--- src/rtl/rifl_rx_pkt_guard.sv ---
// rifl_rx_pkt_guard: guards the user-side AXI-Stream against lane link loss.
// A single output register slice forwards accepted beats. A packet cut short
// by a link drop is closed with one abort beat (tuser=1). Beats arriving while
// the link is down are dropped and counted.
module rifl_rx_pkt_guard #(
    parameter int unsigned DWIDTH     = 240,
    parameter int unsigned STAT_WIDTH = 32
) (
    input  logic                    clk,
    input  logic                    rst_n,
    input  logic                    link_up,

    input  logic [DWIDTH-1:0]       s_axis_tdata,
    input  logic [DWIDTH/8-1:0]     s_axis_tkeep,
    input  logic                    s_axis_tlast,
    input  logic                    s_axis_tvalid,
    output logic                    s_axis_tready,

    output logic [DWIDTH-1:0]       m_axis_tdata,
    output logic [DWIDTH/8-1:0]     m_axis_tkeep,
    output logic                    m_axis_tlast,
    output logic                    m_axis_tuser,
    output logic                    m_axis_tvalid,
    input  logic                    m_axis_tready,

    input  logic                    clr_stats,
    output logic [STAT_WIDTH-1:0]   pkt_cnt,
    output logic [STAT_WIDTH-1:0]   drop_cnt,
    output logic [STAT_WIDTH-1:0]   abort_cnt
);

    localparam int unsigned KWIDTH = DWIDTH / 8;
    localparam logic [STAT_WIDTH-1:0] STAT_ONE = {{(STAT_WIDTH-1){1'b0}}, 1'b1};

    typedef enum logic [1:0] {
        DOWN,
        IDLE,
        PKT,
        ABORT
    } state_t;

    state_t                  state_q, state_d;

    logic [DWIDTH-1:0]       m_data_q, m_data_d;
    logic [KWIDTH-1:0]       m_keep_q, m_keep_d;
    logic                    m_last_q, m_last_d;
    logic                    m_user_q, m_user_d;
    logic                    m_valid_q, m_valid_d;

    logic [STAT_WIDTH-1:0]   pkt_cnt_q, pkt_cnt_d;
    logic [STAT_WIDTH-1:0]   drop_cnt_q, drop_cnt_d;
    logic [STAT_WIDTH-1:0]   abort_cnt_q, abort_cnt_d;

    logic                    slot_free;
    logic                    ready_raw;
    logic                    load_beat;
    logic                    load_abort;
    logic                    pkt_inc;
    logic                    drop_inc;
    logic                    abort_inc;

    assign slot_free = !m_valid_q || m_axis_tready;

    // Next-state and handshake decode for the link/packet FSM.
    always_comb begin
        state_d    = state_q;
        ready_raw  = 1'b0;
        load_beat  = 1'b0;
        load_abort = 1'b0;
        pkt_inc    = 1'b0;
        drop_inc   = 1'b0;
        abort_inc  = 1'b0;
        case (state_q)
            DOWN: begin
                // Sink everything while down; a beat in the rising cycle is still dropped.
                ready_raw = 1'b1;
                drop_inc  = s_axis_tvalid;
                if (link_up) begin
                    state_d = IDLE;
                end
            end
            IDLE, PKT: begin
                ready_raw = link_up && slot_free;
                if (s_axis_tvalid && ready_raw) begin
                    load_beat = 1'b1;
                    pkt_inc   = s_axis_tlast;
                    state_d   = s_axis_tlast ? IDLE : PKT;
                end else if (!link_up) begin
                    state_d = (state_q == PKT) ? ABORT : DOWN;
                end
            end
            ABORT: begin
                // Wait for the slot so a held beat is never overwritten.
                if (slot_free) begin
                    load_abort = 1'b1;
                    abort_inc  = 1'b1;
                    state_d    = DOWN;
                end
            end
            default: begin
                state_d = DOWN;
            end
        endcase
    end

    assign s_axis_tready = rst_n && ready_raw;

    // Output slice next-value: load a beat, load an abort, or drain on tready.
    always_comb begin
        m_data_d  = m_data_q;
        m_keep_d  = m_keep_q;
        m_last_d  = m_last_q;
        m_user_d  = m_user_q;
        m_valid_d = m_valid_q;
        if (load_beat) begin
            m_data_d  = s_axis_tdata;
            m_keep_d  = s_axis_tkeep;
            m_last_d  = s_axis_tlast;
            m_user_d  = 1'b0;
            m_valid_d = 1'b1;
        end else if (load_abort) begin
            m_data_d  = '0;
            m_keep_d  = '0;
            m_last_d  = 1'b1;
            m_user_d  = 1'b1;
            m_valid_d = 1'b1;
        end else if (m_axis_tready) begin
            m_valid_d = 1'b0;
        end
    end

    // Saturating statistics counters; clear wins over a same-cycle increment.
    always_comb begin
        pkt_cnt_d   = pkt_cnt_q;
        drop_cnt_d  = drop_cnt_q;
        abort_cnt_d = abort_cnt_q;
        if (clr_stats) begin
            pkt_cnt_d   = '0;
            drop_cnt_d  = '0;
            abort_cnt_d = '0;
        end else begin
            if (pkt_inc && (pkt_cnt_q != '1)) begin
                pkt_cnt_d = pkt_cnt_q + STAT_ONE;
            end
            if (drop_inc && (drop_cnt_q != '1)) begin
                drop_cnt_d = drop_cnt_q + STAT_ONE;
            end
            if (abort_inc && (abort_cnt_q != '1)) begin
                abort_cnt_d = abort_cnt_q + STAT_ONE;
            end
        end
    end

    // State, output slice and counter registers with synchronous reset.
    always_ff @(posedge clk) begin
        if (!rst_n) begin
            state_q     <= DOWN;
            m_data_q    <= '0;
            m_keep_q    <= '0;
            m_last_q    <= 1'b0;
            m_user_q    <= 1'b0;
            m_valid_q   <= 1'b0;
            pkt_cnt_q   <= '0;
            drop_cnt_q  <= '0;
            abort_cnt_q <= '0;
        end else begin
            state_q     <= state_d;
            m_data_q    <= m_data_d;
            m_keep_q    <= m_keep_d;
            m_last_q    <= m_last_d;
            m_user_q    <= m_user_d;
            m_valid_q   <= m_valid_d;
            pkt_cnt_q   <= pkt_cnt_d;
            drop_cnt_q  <= drop_cnt_d;
            abort_cnt_q <= abort_cnt_d;
        end
    end

    assign m_axis_tdata  = m_data_q;
    assign m_axis_tkeep  = m_keep_q;
    assign m_axis_tlast  = m_last_q;
    assign m_axis_tuser  = m_user_q;
    assign m_axis_tvalid = m_valid_q;
    assign pkt_cnt       = pkt_cnt_q;
    assign drop_cnt      = drop_cnt_q;
    assign abort_cnt     = abort_cnt_q;

endmodule

--- config.mk ---
export PLATFORM = ihp-sg13g2
export DESIGN_NAME = rifl_rx_pkt_guard
export DESIGN_NICKNAME = d
export VERILOG_FILES = /design/src/rtl/rifl_rx_pkt_guard.sv
export SDC_FILE = /design/constraint.sdc
export NUM_CORES = 1
export LEC_CHECK = 0
export BUFFER_PORTS_ARGS = -buffer_cell sg13g2_buf_2
export CORE_MARGIN = 30
export CORE_UTILIZATION = 45
export CTS_CLUSTER_SIZE = 4
export DETAILED_ROUTE_END_ITERATION = 10
export PLACE_DENSITY = 0.73
export SYNTH_ARGS = -nofsm -noshare
export SYNTH_HDL_FRONTEND = slang
export SYNTH_SLANG_ARGS = --single-unit
--- constraint.sdc ---
create_clock -name clk -period 2.4 [get_ports clk]
set_clock_uncertainty 0.1 [all_clocks]
set_input_delay 0.24 -clock clk [delete_from_list [all_inputs] [get_ports clk]]
set_output_delay 0.24 -clock clk [all_outputs]
set_load 0.005 [all_outputs]
======== Word-level counts from Yosys, hierarchy flattened ========
Index checks and enable logic that the tools add are counted.
storage, ports and cells
  register bits ........................... 371
operators by class
  $add $sub $neg .......................... 3
  equality and inequality tests ........... 9
  mux-type cells .......................... 24
  bitwise logic cells ..................... 1
  reductions and logical operators ........ 15
operator list
  operator                 number
  $mux W240                2
  $add A32 B1 Y32 const B  3
  $ne A32 B32 Y1 const B   3
  $mux W30                 2
  $mux W1                  12
  $mux W2                  6
  $logic_and A1 B1 Y1      6
  $pmux W2 S3              1
  $reduce_or A2 Y1         3
  $eq A2 B2 Y1 const B     2
  $ne A2 B2 Y1 const B     2
  $ne A3 B3 Y1 const B     1
  $reduce_and A3 Y1        1
  $reduce_bool A3 Y1       1
  $eq A2 B1 Y1 const B     1
  $logic_not A2 Y1         1
  $pmux W1 S2              1
  $reduce_bool A2 Y1       1
  $logic_not A1 Y1         1
  $logic_or A1 B1 Y1       1
  $not A1 Y1               1

======== Depth between registers and ports, before layout ========
Gate-level depths: netlist (run 1).
  word-level depth ........................ 7
  depth in mapped cells ................... 9
  depth with buffers taken out ............ 5

======== Worst setup path after synthesis (run 1) ========
No wires, ideal clock.
  path kind ............................... in2reg
  from .................................... input port m_axis_tready
  to ...................................... register abort_cnt_q[15] (netlist: abort_cnt[15])
  setup time .............................. 0.122 ns
  data arrival time ....................... 1.272 ns
  slack ................................... 0.906 ns
  stages on the path ...................... 8
  cells stage by stage .................... nand2b_1 buf_8 nand4_1 buf_2 or4_1 buf_4 nor3_1 mux2_1
between the ends
  longest elaborated chain between the ends .. 4
ends and longest elaborated chain
  element                 RTL line  RTL
  start: declaration      24        input logic m_axis_tready,
  $logic_or A1 B1 Y1      62        assign slot_free = !m_valid_q || m_axis_tready;
  $mux W1                 94        if (slot_free) begin
  $mux W1                 73        case (state_q)
  $logic_and A1 B1 Y1     148       if (abort_inc && (abort_cnt_q != '1)) begin
  end signal: assignment  175       abort_cnt_q <= abort_cnt_d;
  end: declaration        52        logic [STAT_WIDTH-1:0] abort_cnt_q, abort_cnt_d;
Every way passes these cells.
A chain may end at the register's enable or synchronous reset.

======== Final worst setup path (run 1) ========
  from .................................... input port m_axis_tready
  to ...................................... register m_data_q[16] (netlist: m_axis_tdata[16])
between the ends
  longest elaborated chain between the ends .. 6
ends and longest elaborated chain
  element                                          RTL line  RTL
  $logic_or A1 B1 Y1 (*)                           62
  $logic_and A1 B1 Y1                              83        ready_raw = link_up && slot_free;
  $logic_and A1 B1 Y1                              84        if (s_axis_tvalid && ready_raw) begin
  $mux W1                                          84
  $mux W1                                          73
  $mux W240 or $reduce_bool A2 Y1 (tied branches)  -
  end signal: assignment                           168       m_data_q <= m_data_d;
  end: declaration                                 44        logic [DWIDTH-1:0] m_data_q, m_data_d;
Mark *: on every way between the ends. The rest lies on a longest branch, timed or not.

==> impl_metrics.tcl, run 1 <==
set metrics [dict create \
    placed_cell_area_mm2 0.04081 \
    dp_hpwl_um 81200 \
    stdcell_area_mm2 0.05038 \
    core_mm2 0.07036 \
    synth_area_mm2 0.03198 \
    end_kind "flip-flop" \
    power_density_mw_per_mm2 374.5 \
    path_max_fanout 8 \
    antenna_found_initial 0 \
    syn_area_per_cell_um2 16.93 \
    fmax_ghz 0.4889 \
    drive_gt1_frac 0.2413 \
    clockPowerShare 0.495 \
    clockBufferDepth 3 \
    grt_pass1_wl_um 165400 \
    pwr-share-comb 0.051 \
    initial_core_util 0.4545 \
    routed_wl_um 116200 \
    slew-limit-headroom 0.7535 \
    p_leak_uw 1.742 \
    antenna_left 0 \
    drv_fanout 1 \
    fp.dieW_um 326.6 \
    firstDrtPassIters 5 \
    ys_ff_latch 371 \
    drt-vias-per-instance 6.105 \
    period_needed_ns 2.045 \
    finalWeightedCongestion 0.6508 \
    reg2reg_depth 8 \
    worstPathArrival_ns 2.22 \
    setup_violations 0 \
    setup_tns_ns 0 \
    required_ns 2.57 \
    vias 20410 \
    grt_pass1_vias 19980 \
    grt_max_degree 17 \
    io_pins 647 \
    drv_cap 0 \
    p_switching_uw 3073 \
    finalNetCount 3619 \
    p_total_uw 18870 \
    cts_buffers 110 \
    cts.sinks 371 \
    antennaDiodeCount 0 \
    whs_path_depth 3 \
    rows 70 \
    status "finished with violations" \
    die_h_um 326.6 \
    io_buffers 646 \
    ys_warn_count 1 \
    ctsRootBufferMaster "buf_8" \
    worst_pin_slew_ns 0.6181 \
    intPower_uw 15790 \
    start_kind "primary input" \
    path_class "primary input to flip-flop" \
    grt_remaining_overflow 0 \
    seq_power_share 0.454 \
    synth_ff_type "dfrbpq_1" \
    cts_max_level 4 \
    p_sw_frac 0.1629 \
    maxSlewViolCount 0 \
    yosysUniqueCellTypes 35 \
    finalCritPeriodShare 0.8522 \
    ir_drop_mv 16.86 \
    taps 0 \
    violations "fanout limit" \
    first_iter_violations 1708 \
    finalHoldViolCount 0 \
    hold_slack_ns 0.05197 \
    cts_tree "built" \
    yosysSeqAreaShare 0.5684 \
    syn_inst 1889 \
    clk_pin_slew_ns 0.02 \
    rsz0062_at_grt "no" \
    hold_class "primary input to flip-flop" \
    drc 0 \
    area_growth_pct 57.54 \
    fp.dieArea_mm2 0.1066 \
    wire_per_inst_um 34.75 \
    track_usage 0.1374 \
    clk_latency_ns 0.41 \
]
## power by group through the flow
stage | registers, uW | logic [uW] | clock network (uW)
3_5_place_dp | 8620 | 602 | 0
6_report | 8570 | 962 | 9330
2_1_floorplan | 8620 | 254 | 0
3_3_place_gp | 8620 | 591 | 0
5_1_grt | 8570 | 1030 | 9600
4_1_cts | 8570 | 894 | 9290
## kinds of logic after synthesis
| family | synth area share |
|---|---|
| mux | 0.01986 |
| compound gates | 0.1104 |
| other cells | 0.0002270 |
| flops | 0.5684 |
| xor+xnor | 0.001362 |
| buf+inv | 0.05419 |
| simple gates | 0.2456 |
## worst max-delay path, cell delays in order
cell	delay, ns
dlygate4sd3_1	0.37
buf_2	0.09
nand2b_1	0.09
buf_1	0.16
nand3_1	0.54
buf_8	0.23
buf_8	0.10
buf_1	0.15
nand3_1	0.10
a21oi_1	0.13
## per-stage QoR
step                      utilization  cells  setup WS, ns
final                          0.7160   3344        0.3546
after global routing           0.7160   3344        0.2257
after CTS                      0.7160   3344        0.4163
after detailed placement       0.5800   2957        0.3815
after global placement         0.5799   2956        0.4318
after floorplan                     -   2259        0.9063
## repair_timing
action | 4_1_cts | 5_1_grt
endpoints found under the hold margin | 274 | 0
hold buffers | 273 | 0
resized for setup | 0 | 0
setup buffers | 0 | 0
## layout make-up
type | instances | area, um^2
clock buffer | 113 | 5104
clock inverter | 1 | 5.443
fill | 2798 | 19990
inverter | 27 | 147.0
multi-input combinational | 1308 | 12060
sequential | 371 | 18170
tie | 371 | 2693
timing repair buffer | 1153 | 12190
## per-layer routing
layer / wire [um] / track usage
Metal2: 57440 / 0.3436
Metal5: 218 / 0
Metal4: 9771 / 0.01777
Metal3: 48780 / 0.2044
## final timing paths
kind                                       from  slack [ns]                              to
setup reg to reg        state_q[0]$_SDFFE_PN0P_        0.46  m_axis_tdata[140]$_SDFFE_PN0P_
hold / removal                        clr_stats        0.05         pkt_cnt[6]$_SDFFE_PP0P_
hold reg to reg   m_axis_tdata[99]$_SDFFE_PN0P_        0.20   m_axis_tdata[99]$_SDFFE_PN0P_
setup / recovery                  m_axis_tready        0.35   m_axis_tdata[16]$_SDFFE_PN0P_
## layout by cell type, fill, tap and decap left out, types with 8 or more instances in the layout
cell type and instances:
a21oi_1 322, and2_1 43, and3_1 15, and4_1 11, buf_1 208, buf_16 112, buf_2 662, buf_8 9
dfrbpq_1 371, dlygate4sd3_1 273, inv_1 28, mux2_1 35, nand2_1 305, nand3_1 305, nand4_1 31, nor2_1 66
nor2b_1 8, nor3_1 34, nor4_1 12, o21ai_1 46, or3_1 24, or4_1 8, tiehi 371
## state kept, by name, summed over array words and instances, names as in the netlist
name,count
abort_cnt,32
drop_cnt,32
m_axis_tdata,240
m_axis_tkeep,30
m_axis_tlast,1
m_axis_tuser,1
m_axis_tvalid,1
pkt_cnt,32
state_q,2
## cells in the mapped netlist (4+ instances only)
master / number / share of area
a21o_1: 6 / 0.0024
a21oi_1: 322 / 0.091
a21oi_2: 7 / 0.0032
and2_1: 43 / 0.012
and3_1: 15 / 0.0060
and4_1: 11 / 0.0050
buf_1: 121 / 0.027
buf_2: 46 / 0.013
buf_4: 7 / 0.0032
buf_8: 8 / 0.0059
dfrbpq_1: 371 / 0.57
inv_1: 27 / 0.0046
mux2_1: 35 / 0.020
nand2_1: 305 / 0.069
nand3_1: 305 / 0.087
nand3b_1: 4 / 0.0016
nand4_1: 31 / 0.011
nor2_1: 66 / 0.015
nor2b_1: 8 / 0.0023
nor3_1: 34 / 0.0096
nor3_2: 4 / 0.0020
nor4_1: 12 / 0.0041
nor4_2: 7 / 0.0048
o21ai_1: 46 / 0.013
or2_1: 5 / 0.0014
or3_1: 24 / 0.0095
or4_1: 8 / 0.0036
Power figures use the tool's default switching activity.
==> run 2, diff against run 1 <==
==> constraint.sdc (replaced) <==
create_clock -name clk -period 2.4 [get_ports clk]
set_clock_uncertainty 0.1 [all_clocks]
set_input_delay 0 -clock clk [delete_from_list [all_inputs] [get_ports clk]]
set_output_delay 0 -clock clk [all_outputs]
set_load 0.005 [all_outputs]
==> run 2 against run 1 <==
Compared with the run above: the flow still finishes with violations (fanout limit); clock-buffer cell count unchanged; non-clock buffer count rose by 68; wire length up 4.9%; combinational power increased by 8%; cell count rose by 2.0%; sequential power barely moved; critical path type is now flip-flop to flip-flop; largest power group unchanged.
==> impl_metrics.tcl, run 2 (same netlist as run 1, synthesis figures left out) <==
set metrics [dict create \
    status "finished with violations" \
    violations "fanout limit" \
    slew-limit-headroom 0.8052 \
    track_usage 0.1449 \
    p_leak_uw 1.703 \
    setup_tns_ns 0 \
    io_buffers 646 \
    fp.dieW_um 326.6 \
    hold_class "primary input to flip-flop" \
    rows 70 \
    path_max_fanout 8 \
    grt_pass1_wl_um 173500 \
    io_pins 647 \
    drv_fanout 1 \
    clk_pin_slew_ns 0.02 \
    core_mm2 0.07036 \
    critPathCapture "m_axis_tdata[12]$_SDFFE_PN0P_" \
    period_needed_ns 2.059 \
    cts_max_level 4 \
    antenna_found_initial 1 \
    start_kind "flip-flop" \
    cts_buffers 110 \
    end_kind "flip-flop" \
    power_density_mw_per_mm2 370.2 \
    firstDrtPassIters 5 \
    crit_start "m_axis_tvalid$_SDFFE_PN0P_" \
    maxSlewViolCount 0 \
    stdcell_area_mm2 0.05137 \
    first_iter_violations 2073 \
    cts_tree "built" \
    taps 0 \
    crit-reg2reg-launch "m_axis_tvalid$_SDFFE_PN0P_" \
    crit_slowest_cell "buf_1" \
    ctsRootBufferMaster "buf_8" \
    final_common_cell "buf_2" \
    largest_register_ffs 240 \
    multi_input_area_mm2 0.01206 \
    worstPathCellList "nand2b_1 > buf_1 > and3_1 > nand2_1 > buf_4 > buf_1 > buf_1 > buf_1 > nand3_1 > a21oi_1" \
    whs_path_depth 4 \
    drt-vias-per-instance 6.181 \
    routed_wl_um 122000 \
    fp.dieArea_mm2 0.1066 \
    area_growth_pct 60.65 \
    vias 21090 \
    finalHoldViolCount 0 \
    required_ns 2.58 \
    n_fill_cell 2728 \
    antenna_left 0 \
    cts.sinks 371 \
    rrSetupSlack_ns 0.34 \
    antennaDiodeCount 0 \
    crit_buf_inv 5 \
    placed_cell_area_mm2 0.04069 \
    setup_violations 0 \
    crit_path_frequent_cell "buf_1" \
    finalNetCount 3687 \
    worst_pin_slew_ns 0.4884 \
    reg2reg_depth 10 \
    clockBufferDepth 3 \
    clk_latency_ns 0.42 \
    rr_endpoint "m_axis_tdata[12]$_SDFFE_PN0P_" \
    drv_cap 0 \
    grt_pass1_vias 20490 \
    die_h_um 326.6 \
    finalWeightedCongestion 0.6462 \
    ir_drop_mv 16.24 \
    drc 0 \
    path_depth 10 \
    fmax_ghz 0.4857 \
    mostFrequentLayoutCells "buf_2 (656), dfrbpq_1 (371), tiehi (371), dlygate4sd3_1 (341), a21oi_1 (322)" \
    post-cts-setup-buffer-count 0 \
    drive_gt1_frac 0.2327 \
    seq_area_mm2 0.01817 \
    grt_remaining_overflow 0 \
    wire_per_inst_um 35.74 \
    worstPathArrival_ns 2.24 \
    finalCritPeriodShare 0.8578 \
    rsz0062_at_grt "no" \
    grt_max_degree 17 \
    initial_core_util 0.4545 \
    critPathMaxStageDelay_ns 0.22 \
    critPathTopFamily "buffers and inverters" \
    path_class "flip-flop to flip-flop" \
    dp_hpwl_um 80400 \
]
[run 2: worst reg2reg max path, stage by stage, from the launching register on]
cell and delay, ns:
dfrbpq_1 0.19, nand2b_1 0.13, buf_1 0.15, and3_1 0.12
nand2_1 0.19, buf_4 0.19, buf_1 0.12, buf_1 0.21
buf_1 0.23, nand3_1 0.15, a21oi_1 0.14
[run 2: cell type report]
class                      count  area share
clock buffer                 113     0.09935
clock inverter                 1   0.0001060
inverter                      27    0.002861
multi-input combinational   1308      0.2348
sequential                   371      0.3538
tie                          371     0.05241
timing repair buffer        1221      0.2567
[run 2: how the worst min path moves through the flow]
stage	end	from	slack, ns
after global placement	m_axis_tdata[236]$_SDFFE_PN0P_	s_axis_tdata[236]	0.07
final	m_axis_tdata[235]$_SDFFE_PN0P_	s_axis_tdata[235]	0.04
after floorplan	m_axis_tdata[0]$_SDFFE_PN0P_	s_axis_tdata[0]	0.006
after detailed placement	m_axis_tdata[166]$_SDFFE_PN0P_	s_axis_tdata[166]	0.08
after global routing	m_axis_tkeep[25]$_SDFFE_PN0P_	s_axis_tkeep[25]	0.0007
after CTS	m_axis_tdata[230]$_SDFFE_PN0P_	s_axis_tdata[230]	0.00006
[run 2: power breakdown]
part | switching [uW] | total [uW] | internal, uW
clock network | 2630 | 9400 | 6780
logic | 494 | 1040 | 545
registers | 45.4 | 8570 | 8530
[run 2: timing repair]
action	CTS	global route
hold buffers	339	2
resized for setup	0	0
setup endpoints to repair	0	0
hold endpoints to repair	311	2
[run 2: layer usage]
metal   track usage  up-vias  routed length [um]
Metal3       0.2103     1507               49800
Metal5    0.0003506        -                 293
Metal4      0.02438       36               12980
Metal1            -     9528                   -
Metal2       0.3627    10020               58890
[run 2: metrics by stage]
step / setup WS (ns) / std cells / power [uW] / hold slack [ns] / util
global placement: 0.5995 / 2956 / 9206 / 0.07188 / 0.5782
detailed placement: 0.3918 / 2957 / 9220 / 0.07519 / 0.5783
finish: 0.3413 / 3412 / 19020 / 0.04240 / 0.7301
global route: 0.1436 / 3412 / 19380 / 0.0006933 / 0.7301
floorplan: 0.9582 / 2259 / 8870 / 0.005757 / -
CTS: 0.3730 / 3410 / 18820 / 0.00005701 / 0.7296
==> run 3, diff against run 2 <==
- ABC_AREA: unset -> 1
- PLACE_DENSITY: 0.73 -> 0.74
==> run 3 against run 2 <==
Compared with the run above: the flow finishes with violations (fanout limit, setup timing); cell count down 5.1%; combinational power is 120% higher; utilization up 4.1 points; critical endpoint is now pkt_cnt[2]$_SDFFE_PP0P_.
==> impl_metrics.tcl, run 3 <==
set metrics [dict create \
    status "finished with violations" \
    violations "fanout limit, setup timing" \
    mostFrequentLayoutCells "buf_2 (658), tiehi (371), dfrbpq_1 (366), nor2_1 (344), buf_1 (286)" \
    routed_wl_um 122500 \
    fp.dieW_um 314.1 \
    cts.sinks 371 \
    intPower_uw 16690 \
    whs_path_depth 4 \
    placed_cell_area_mm2 0.03824 \
    wl_metal3_um 47920 \
    cts_buffers 110 \
    track_usage 0.1525 \
    die_h_um 314.1 \
    core_mm2 0.06419 \
    io_pins 647 \
    synth_ff_type "dfrbpq_1" \
    finalWeightedCongestion 0.6451 \
    drc 0 \
    wl_metal2_um 60020 \
    path_depth 17 \
    initial_core_util 0.4526 \
    critPathMaxStageDelay_ns 0.22 \
    firstDrtPassIters 5 \
    end_kind "flip-flop" \
    finalHoldViolCount 0 \
    required_ns 2.58 \
    area_growth_pct 70.32 \
    finalCritPeriodShare 1.129 \
    rows 67 \
    syn_area_per_cell_um2 17.82 \
    worstPathArrival_ns 2.89 \
    yosysSeqAreaShare 0.6258 \
    critPathTopFamily "simple AND/OR/NAND/NOR gates" \
    syn_inst 1630 \
    vias 20140 \
    synth_commonest_cells "dfrbpq_1 (371), nor2_1 (351), a22oi_1 (271), nand2_1 (137), buf_1 (114)" \
    worstPathCellList "nand2_2 > nor3_2 > nand4_1 > nor3_2 > nand4_1 > buf_1 > nor3_2 > nand4_1 > nor3_2 > nand4_1 > nor3_2 > nand4_1 > buf_4 > nand2_2 > buf_8 > nand2_1 > a21oi_2" \
    crit-reg2reg-launch "pkt_cnt[1]$_SDFFE_PP0P_" \
    path_max_fanout 5 \
    p_leak_uw 1.457 \
    cts_max_level 4 \
    drv_fanout 1 \
    drv_cap 0 \
    path_class "flip-flop to flip-flop" \
    ctsRootBufferMaster "buf_8" \
    fp.dieArea_mm2 0.09865 \
    synth.most_common_cell "dfrbpq_1" \
    drt-vias-per-instance 6.218 \
    pwr-share-comb 0.109 \
    reg2reg_depth 17 \
    worst_slack_ns -0.3098 \
    taps 0 \
    grt_pass1_vias 19160 \
    period_needed_ns 2.710 \
    ys_ff_latch 371 \
    first_iter_violations 2207 \
    clk_latency_ns 0.41 \
    worst_pin_slew_ns 0.3767 \
    maxSlewViolCount 0 \
    io_buffers 646 \
    rrSetupSlack_ns -0.31 \
    synth.largest_area_cell "dfrbpq_1" \
    dp_hpwl_um 74200 \
    setup_violations 63 \
    rr_endpoint "pkt_cnt[2]$_SDFFE_PP0P_" \
    yosysUniqueCellTypes 28 \
    antenna_left 0 \
    cts_tree "built" \
    clk_pin_slew_ns 0.02 \
    fmax_ghz 0.3690 \
    antenna_found_initial 0 \
    dr_wl_metal4_um 13980 \
    dp_cells 2734 \
    crit_buf_inv 3 \
    p_sw_frac 0.2004 \
    antennaDiodeCount 0 \
    power_density_mw_per_mm2 421.9 \
    finalNetCount 3513 \
    ys_warn_count 1 \
    ir_drop_mv 9.011 \
    clockPowerShare 0.453 \
    crit_slowest_cell "nand4_1" \
    crit_start "pkt_cnt[1]$_SDFFE_PP0P_" \
    seq_power_share 0.438 \
    drive_gt1_frac 0.2758 \
    wire_per_inst_um 37.82 \
    synth_top_area_frac 0.6258 \
    stdcell_count 3238 \
    synthTopCellsByArea "dfrbpq_1 (63%), a22oi_1 (10%), nor2_1 (8.8%)" \
    grt_remaining_overflow 0 \
    largest_register_ffs 240 \
    grt_pass1_wl_um 165900 \
    clockBufferDepth 3 \
    rsz0062_at_grt "yes" \
    slew-limit-headroom 0.8498 \
    hold_class "primary input to flip-flop" \
    stdcell_area_mm2 0.04948 \
    p_switching_uw 4184 \
    synth_area_mm2 0.02905 \
    start_kind "flip-flop" \
    grt_max_degree 17 \
    final_common_cell "buf_2" \
    critPathCapture "pkt_cnt[2]$_SDFFE_PP0P_" \
]
run 3: cell types whose count changed after synthesis, moves of 38 or more:
cell	previous run	this run
buf_2	46	5
nand2_1	305	137
nand3_1	305	62
and2_1	43	5
nor2_1	66	351
inv_1	27	82
a21oi_1	322	53
a22oi_1	0	271
run 3: how the worst min path moves through the flow:
| stage | from | end |
|---|---|---|
| 6_report | s_axis_tdata[234] | m_axis_tdata[234]$_SDFFE_PN0P_ |
| 5_1_grt | s_axis_tdata[234] | m_axis_tdata[234]$_SDFFE_PN0P_ |
| 4_1_cts | s_axis_tdata[25] | m_axis_tdata[25]$_SDFFE_PN0P_ |
| 3_5_place_dp | s_axis_tdata[196] | m_axis_tdata[196]$_SDFFE_PN0P_ |
| 3_3_place_gp | rst_n | state_q[0]$_SDFFE_PN0P_ |
| 2_1_floorplan | rst_n | s_axis_tready |
run 3: kinds of logic after synthesis:
group,synth area share
xor gates and xnor gates,0.01599
AOI/OAI and AO/OA,0.1215
DFF,0.6258
other,0.0002499
buffers and inverters,0.04804
and+or+nand+nor,0.1884
run 3: layout make-up:
type,instances,area [um^2]
multi-input combinational,1053,9858
timing repair buffer,1247,13190
fill,2184,14700
clock buffer,113,5104
sequential,371,18180
inverter,82,448.2
clock inverter,1,5.443
tie,371,2693
run 3: what timing repair did:
item	4_1_cts	5_1_grt
endpoints found under the setup margin	33	68
pin swaps	12	37
hold buffers	281	0
endpoints found under the hold margin	303	0
setup buffers	88	36
gates resized for setup	5	128
run 3: routing by layer:
metal   vias up  global-route usage  share of wire
Metal5        -            0.001599         0.0043
Metal2     9743              0.3912           0.49
Metal1     8760                   -              -
Metal3     1592              0.2118           0.39
Metal4       40             0.02645           0.11
run 3: metrics by stage:
stage | util | setup slack (ns) | total power, uW | setup TNS, ns | hold slack (ns)
2_1_floorplan | - | 0.009647 | 9950 | 0 | -0.04244
6_report | 0.7709 | -0.3098 | 20870 | -12.65 | 0.06678
5_1_grt | 0.7709 | -0.4052 | 21280 | -19.98 | 0.01842
3_3_place_gp | 0.5958 | 0.0005496 | 10780 | 0 | 0.08917
3_5_place_dp | 0.5958 | -0.1130 | 10830 | -2.017 | 0.09667
4_1_cts | 0.7573 | -0.005031 | 20400 | -0.009576 | 0.008209
run 3: worst register-to-register path: stages, from the launching register on:
cell and delay (ns):
dfrbpq_2 0.20, nand2_2 0.09, nor3_2 0.14, nand4_1 0.22, nor3_2 0.16, nand4_1 0.14, buf_1 0.11, nor3_2 0.09
nand4_1 0.19, nor3_2 0.15, nand4_1 0.18, nor3_2 0.14, nand4_1 0.15, buf_4 0.13, nand2_2 0.08, buf_8 0.11
nand2_1 0.09, a21oi_2 0.09
run 3: power by group through the flow:
stage,Combinational [uW],Sequential [uW],Clock [uW]
after global placement,1630,9140,0
after global routing,2400,9160,9720
after detailed placement,1670,9160,0
after CTS,2010,9100,9280
final,2270,9150,9460
after floorplan,831,9120,0
